<file path="src/rtl/dht11_pkg.sv">
// Shared types and constants for the DHT11 frame parser.
package dht11_pkg;

  typedef enum logic [2:0] {
    IDLE  = 3'd0,
    HUM_I = 3'd1,
    HUM_D = 3'd2,
    TMP_I = 3'd3,
    TMP_D = 3'd4,
    CHK   = 3'd5
  } state_t;

  localparam logic [7:0] SYNC_BYTE_DEF = 8'hAA;
  localparam int         FRAME_LEN     = 6;

  typedef struct packed {
    logic [7:0] hum_int;
    logic [7:0] hum_dec;
    logic [7:0] temp_int;
    logic [7:0] temp_dec;
  } reading_t;

  // DHT11 checksum: 8-bit wrapping sum of the four data bytes
  function automatic logic [7:0] frame_sum(reading_t r);
    logic [7:0] s;
    s = r.hum_int + r.hum_dec + r.temp_int + r.temp_dec;
    return s;
  endfunction

endpackage

</file>
<file path="src/rtl/dht11_frame_parser_if.sv">
// Byte-in / reading-out bundle between the UART receiver, the parser and its consumers.
interface dht11_frame_parser_if;
  logic [7:0] rx_data;
  logic       rx_done;
  logic [7:0] hum_int;
  logic [7:0] hum_dec;
  logic [7:0] temp_int;
  logic [7:0] temp_dec;
  logic       frame_valid;
  logic       chksum_err;
  logic       timeout_err;
  logic [7:0] err_count;
  logic       busy;

  modport master (
    output rx_data, rx_done,
    input  hum_int, hum_dec, temp_int, temp_dec,
    input  frame_valid, chksum_err, timeout_err, err_count, busy
  );

  modport slave (
    input  rx_data, rx_done,
    output hum_int, hum_dec, temp_int, temp_dec,
    output frame_valid, chksum_err, timeout_err, err_count, busy
  );
endinterface

</file>
<file path="src/rtl/dht11_timeout_ctr.sv">
// Inter-byte watchdog: counts while enabled, flags expiry at TIMEOUT_CYCLES-1.
module dht11_timeout_ctr #(
  parameter int TIMEOUT_CYCLES = 20_000,
  parameter int CNT_W          = 16
) (
  input  logic clk,
  input  logic rst,
  input  logic clear,
  input  logic enable,
  output logic expire
);

  localparam logic [CNT_W-1:0] LAST = CNT_W'(TIMEOUT_CYCLES - 1);

  logic [CNT_W-1:0] cnt;

  always_ff @(posedge clk or posedge rst) begin
    if (rst) begin
      cnt <= '0;
    end else if (clear) begin
      cnt <= '0;
    end else if (enable && (cnt != LAST)) begin
      cnt <= cnt + 1'b1;
    end
  end

  assign expire = enable && (cnt == LAST);

endmodule

</file>
<file path="src/rtl/dht11_frame_parser.sv">
// Assembles sync + 4 data + checksum byte frames from the UART stream and latches valid readings.
module dht11_frame_parser
  import dht11_pkg::*;
#(
  parameter logic [7:0] SYNC_BYTE      = SYNC_BYTE_DEF,
  parameter int         TIMEOUT_CYCLES = 20_000,
  parameter int         CNT_W          = 16
) (
  input  logic                 clk,
  input  logic                 rst,
  dht11_frame_parser_if.slave  bus
);

  state_t     state;
  reading_t   frame_buf;
  reading_t   reading;
  logic       frame_valid_r;
  logic       chksum_err_r;
  logic       timeout_err_r;
  logic [7:0] err_count_r;
  logic       expire;

  dht11_timeout_ctr #(
    .TIMEOUT_CYCLES (TIMEOUT_CYCLES),
    .CNT_W          (CNT_W)
  ) u_timeout (
    .clk    (clk),
    .rst    (rst),
    .clear  (bus.rx_done || (state == IDLE)),
    .enable (state != IDLE),
    .expire (expire)
  );

  always_ff @(posedge clk or posedge rst) begin
    if (rst) begin
      state         <= IDLE;
      frame_buf     <= '0;
      reading       <= '0;
      frame_valid_r <= 1'b0;
      chksum_err_r  <= 1'b0;
      timeout_err_r <= 1'b0;
      err_count_r   <= '0;
    end else begin
      frame_valid_r <= 1'b0;
      chksum_err_r  <= 1'b0;
      timeout_err_r <= 1'b0;
      // An arriving byte takes priority over a simultaneous timeout expiry
      if (bus.rx_done) begin
        case (state)
          IDLE: begin
            if (bus.rx_data == SYNC_BYTE) state <= HUM_I;
          end
          HUM_I: begin
            frame_buf.hum_int <= bus.rx_data;
            state             <= HUM_D;
          end
          HUM_D: begin
            frame_buf.hum_dec <= bus.rx_data;
            state             <= TMP_I;
          end
          TMP_I: begin
            frame_buf.temp_int <= bus.rx_data;
            state              <= TMP_D;
          end
          TMP_D: begin
            frame_buf.temp_dec <= bus.rx_data;
            state              <= CHK;
          end
          CHK: begin
            if (bus.rx_data == frame_sum(frame_buf)) begin
              reading       <= frame_buf;
              frame_valid_r <= 1'b1;
            end else begin
              chksum_err_r <= 1'b1;
              if (err_count_r != 8'hFF) err_count_r <= err_count_r + 8'd1;
            end
            frame_buf <= '0;
            state     <= IDLE;
          end
          default: state <= IDLE;
        endcase
      end else if (expire) begin
        timeout_err_r <= 1'b1;
        if (err_count_r != 8'hFF) err_count_r <= err_count_r + 8'd1;
        frame_buf <= '0;
        state     <= IDLE;
      end
    end
  end

  assign bus.hum_int     = reading.hum_int;
  assign bus.hum_dec     = reading.hum_dec;
  assign bus.temp_int    = reading.temp_int;
  assign bus.temp_dec    = reading.temp_dec;
  assign bus.frame_valid = frame_valid_r;
  assign bus.chksum_err  = chksum_err_r;
  assign bus.timeout_err = timeout_err_r;
  assign bus.err_count   = err_count_r;
  assign bus.busy        = (state != IDLE);

endmodule

</file>
<file path="src/flat_wrapper.sv">
// flat-port wrapper written by rule: the top's interface ports become plain ports
module dht11_frame_parser_flat import dht11_pkg::*;
#(
  parameter logic [7:0] SYNC_BYTE      = SYNC_BYTE_DEF,
  parameter int         TIMEOUT_CYCLES = 20_000,
  parameter int         CNT_W          = 16
)
  (clk, rst, bus_rx_data, bus_rx_done, bus_hum_int, bus_hum_dec, bus_temp_int, bus_temp_dec, bus_frame_valid, bus_chksum_err, bus_timeout_err, bus_err_count, bus_busy);
  dht11_frame_parser_if bus_i ();
  input  logic clk;
  input  logic rst;
  input wire logic [$bits(bus_i.rx_data)-1:0] bus_rx_data;
  input wire logic [$bits(bus_i.rx_done)-1:0] bus_rx_done;
  output wire logic [$bits(bus_i.hum_int)-1:0] bus_hum_int;
  output wire logic [$bits(bus_i.hum_dec)-1:0] bus_hum_dec;
  output wire logic [$bits(bus_i.temp_int)-1:0] bus_temp_int;
  output wire logic [$bits(bus_i.temp_dec)-1:0] bus_temp_dec;
  output wire logic [$bits(bus_i.frame_valid)-1:0] bus_frame_valid;
  output wire logic [$bits(bus_i.chksum_err)-1:0] bus_chksum_err;
  output wire logic [$bits(bus_i.timeout_err)-1:0] bus_timeout_err;
  output wire logic [$bits(bus_i.err_count)-1:0] bus_err_count;
  output wire logic [$bits(bus_i.busy)-1:0] bus_busy;
  assign bus_i.rx_data = bus_rx_data;
  assign bus_i.rx_done = bus_rx_done;
  assign bus_hum_int = bus_i.hum_int;
  assign bus_hum_dec = bus_i.hum_dec;
  assign bus_temp_int = bus_i.temp_int;
  assign bus_temp_dec = bus_i.temp_dec;
  assign bus_frame_valid = bus_i.frame_valid;
  assign bus_chksum_err = bus_i.chksum_err;
  assign bus_timeout_err = bus_i.timeout_err;
  assign bus_err_count = bus_i.err_count;
  assign bus_busy = bus_i.busy;
  dht11_frame_parser #(.SYNC_BYTE(SYNC_BYTE), .TIMEOUT_CYCLES(TIMEOUT_CYCLES), .CNT_W(CNT_W)) u_core (.clk(clk), .rst(rst), .bus(bus_i));
endmodule
</file>
<file path="config.mk">
export PLATFORM = ihp-sg13g2
export DESIGN_NAME = dht11_frame_parser_flat
export DESIGN_NICKNAME = d
export VERILOG_FILES = /design/src/rtl/dht11_pkg.sv /design/src/rtl/dht11_frame_parser_if.sv /design/src/rtl/dht11_timeout_ctr.sv /design/src/rtl/dht11_frame_parser.sv /design/src/flat_wrapper.sv
export SDC_FILE = /design/constraint.sdc
export NUM_CORES = 1
export LEC_CHECK = 0
export BUFFER_PORTS_ARGS = -buffer_cell sg13g2_buf_2
export CORE_MARGIN = 20
export CORE_UTILIZATION = 50
export DETAILED_ROUTE_END_ITERATION = 12
export GPL_ROUTABILITY_DRIVEN = 0
export PLACE_DENSITY = 0.82
export SETUP_SLACK_MARGIN = 0.05
export SYNTH_ARGS = -nofsm -noshare
export SYNTH_HDL_FRONTEND = slang
export SYNTH_SLANG_ARGS = --single-unit
</file>
<file path="constraint.sdc">
create_clock -name clk -period 2.7 [get_ports clk]
set_input_delay 0.27 -clock clk [delete_from_list [all_inputs] [get_ports clk]]
set_output_delay 0.27 -clock clk [all_outputs]
set_load 0.01 [all_outputs]
</file>
==> metrics.txt <==
CP Class=register to register; cell area after synthesis=9370 um2; clock latency on the worst-skew pair=0.34 ns; Non-Filler Instances=581; Post-synth top cells=94 x dfrbpq_1, 60 x mux2_1, 44 x xnor2_1, 36 x nor2_1; clock transition time at the flip-flop clock pins of the worst setup and hold paths=0.04 ns; final antenna-violating net count=0; Metal2 WL=8.23 mm; Max-Slew Margin vs Limit=77.1%; Max Clock Freq=0.408 GHz; pins over their fanout limit=1; number of global-route vias before repair=3709; total setup violations reported at the end of the flow=0; global route hottest layer=Metal2; max-capacitance violation count=0; number of tap cells inserted=0; total CTS buffers=17; P&R area growth vs syn=7.65%; DR iter-0 viols=178; violated checks=max-fanout violations; DPL Wire Length=11.9 mm; area leader, netlist=dfrbpq_1; number of gates given a new drive strength after cts=0; Slowest cell on crit path=dfrbpq_1; Metal3 track demand over resource in global routing=10.9%; number of nets in the layout=592; global-route wire length before repair=24.0 mm; number of synthesized register bits=94; share of synthesized area occupied by flip-flops and latches=49.2%; final number of max-transition violations=0; critical path cell sequence=xor2_1 -> xor2_1 -> a22oi_1 -> or2_1 -> nor4_2 -> or4_2 -> and2_1 -> mux2_1 -> nand3_1 -> or2_1 -> buf_1 -> mux2_2; switch share=29.8%; initial core utilization=51.9%; area used by sequential logic in the layout=4600 um2; relative contribution of combinational cells to total power=37.6%; kind of end point of the critical path=register; Yosys warnings=1; Placeable Area=18000 um2; post-CTS repair timing setup buffer count=0; proportion of netlist area held by the largest area contributor=49.2%; number of levels the H-tree was split into=4; endpoint required time on the critical path=2.92 ns; area of the die=31300 um2; Metal3 routed wirelength=6.88 mm; Multi-input gate area=4220 um2; fin crit period=2.45 ns; crit path launch type=register; total non-filler cell area in the finished layout=10100 um2; sinks on the clock net=94; leading register cell type out of synthesis=dfrbpq_1; Post-Route Setup TNS=0 ns; share of post-route cells with drive strength above 1=13.8%; final setup skew=0.00756 ns; Unique masters post-synth=33; placed insts=562; final total power=0.00511 W; total inserted antenna cells=0; Ports=55; residual DRC count=0; worst ir drop on vdd=7230 uV; data arrival time of the worst path=2.67 ns; family with the most delay on the worst path=simple AND/OR/NAND/NOR gates; vias post-DR=3671; leakage component of the power=551 nW; largest net degree at the start of global routing=17; maximum buffer depth of the clock tree=2; number of antenna violations at the first check in global routing=0; power density relative to cell area=507 nW/um2; GRT Residual Overflow=0; Core Util, Final=55.9%; Detailed Routing Iterations Pass 1=4; Power Internal=0.00359 W; Hold Crit Class=input pin to register; Post-Syn Instances=500; Tot GR Track Use=6.81%; Synthesized Nets=511; root buffer selected by CTS=buf_4; routed vias/inst=6.32; overall die width=177 um; hold-fix buffer count after cts=0; DIE HEIGHT=177 um; share of total power in sequential cells=47.0%; I/O Buffers=54; highest fanout seen on the critical path=8; CTS tree=done; average footprint of a synthesized cell=18.7 um2; buffering stage count on the worst path with inverters included=1; maximum cell stage delay along the critical path=0.25 ns; Routed wire per std cell=26.6 um; Metal2 usage=17.0%; dpl cell area=9680 um2; clock network power share=15.3%; Metal4 WL post-DR=340 um; GR Util Metal4=0.0877%; Sw Pwr=0.00153 W; most numerous cell in the Yosys netlist=dfrbpq_1; final hold vios=0; fill cell instance count of the final layout=970; # rows=35; share of the clock period used by the worst path after layout=90.7%; Tightest Pin Transition=0.574 ns; overall routed net length=15.5 mm; status=finished, violations left; setup repair after global routing missed its margin=no; top post-synthesis cells by area=dfrbpq_1 49%, mux2_1 12%, xnor2_1 6.8%
==> kinds of logic after synthesis <==
| family | count (synthesis) | synth area share (%) |
|---|---|---|
| and+or+nand+nor | 168 | 16.1 |
| DFF | 94 | 49.2 |
| AOI/OAI and AO/OA | 68 | 7.34 |
| muxes | 64 | 12.5 |
| xor gates and xnor gates | 59 | 9.14 |
| buffers and inverters | 47 | 5.83 |
==> stage by stage <==
step                hold WS [ns]  setup slack (ns)
finish                     0.213             0.251
global route               0.201            0.0727
CTS                        0.195             0.259
detailed placement         0.288             0.280
global placement           0.284             0.298
floorplan                  0.273             0.599
==> worst paths after layout <==
check	from	to	slack, ns	depth (start not counted)
worst max-delay path	u_core.frame_buf[9]	u_core.bus.hum_dec[6]	0.25	12
worst min-delay path	bus_rx_data[1]	u_core.frame_buf[25]	0.21	4
worst max register to register	u_core.frame_buf[9]	u_core.bus.hum_dec[6]	0.25	12
worst min register to register	u_core.bus.err_count[1]	u_core.bus.err_count[1]	0.29	1
max in group asynchronous	rst	u_core.frame_buf[5]	1.72	5
min in group asynchronous	rst	u_core.bus.hum_int[0]	0.27	2
==> sequential cells by signal, summed over array words and instances (netlist names) <==
signal and cells:
u_core.bus.chksum_err 1, u_core.bus.err_count 8, u_core.bus.frame_valid 1, u_core.bus.hum_dec 8, u_core.bus.hum_int 8, u_core.bus.temp_dec 8, u_core.bus.temp_int 8, u_core.bus.timeout_err 1
u_core.frame_buf 32, u_core.state 3, u_core.u_timeout.cnt 16
==> tightest hold or removal path: stages <==
cell and delay (ns):
buf_2 0.06, and2_1 0.10, nand2_1 0.05, o21ai_1 0.04
==> area by class of cell <==
cell class                 count  area share [%]
clock inverter                 2           0.108
multi-input combinational    359            41.8
sequential                    94            45.7
inverter                      17           0.918
timing repair buffer          92            7.61
clock buffer                  17            3.89
==> layer usage <==
layer   part of all wire (%)  vias to the layer above
Metal2                    53                     1648
Metal3                    45                       87
Metal4                   2.2                        2
Metal1                     -                     1934
Metal5                 0.039                        -
==> power groups by stage <==
| stage | registers [W] | logic, W | clock network (W) |
|---|---|---|---|
| CTS | 0.00240 | 0.00191 | 0.000805 |
| global route | 0.00243 | 0.00211 | 0.000845 |
| detailed placement | 0.00242 | 0.00190 | 0 |
| finish | 0.00240 | 0.00192 | 0.000785 |
| global placement | 0.00241 | 0.00185 | 0 |
| floorplan | 0.00233 | 0.00172 | 0 |
==> layout by cell type, fill, tap and decap left out, drive strengths merged <==
| master | synthesis | final |
|---|---|---|
| buf | 30 | 109 |
| a21o | 10 | 10 |
| dfrbpq | 94 | 94 |
| and4 | 3 | 3 |
| or2 | 12 | 12 |
| o21ai | 21 | 21 |
| nand2 | 30 | 30 |
| nor3 | 12 | 12 |
| mux2 | 64 | 64 |
| xor2 | 15 | 15 |
| nand2b | 7 | 7 |
| a21oi | 30 | 30 |
| nor4 | 5 | 5 |
| xnor2 | 44 | 44 |
| nand3 | 14 | 14 |
| inv | 17 | 19 |
| a22oi | 1 | 1 |
| nor2b | 6 | 6 |
| and3 | 3 | 3 |
| and2 | 26 | 26 |
| nor2 | 36 | 36 |
| or3 | 2 | 2 |
| or4 | 3 | 3 |
| nand4 | 5 | 5 |
| nand3b | 4 | 4 |
| a221oi | 6 | 6 |
Note: power is estimated with default switching activity, not from simulation.
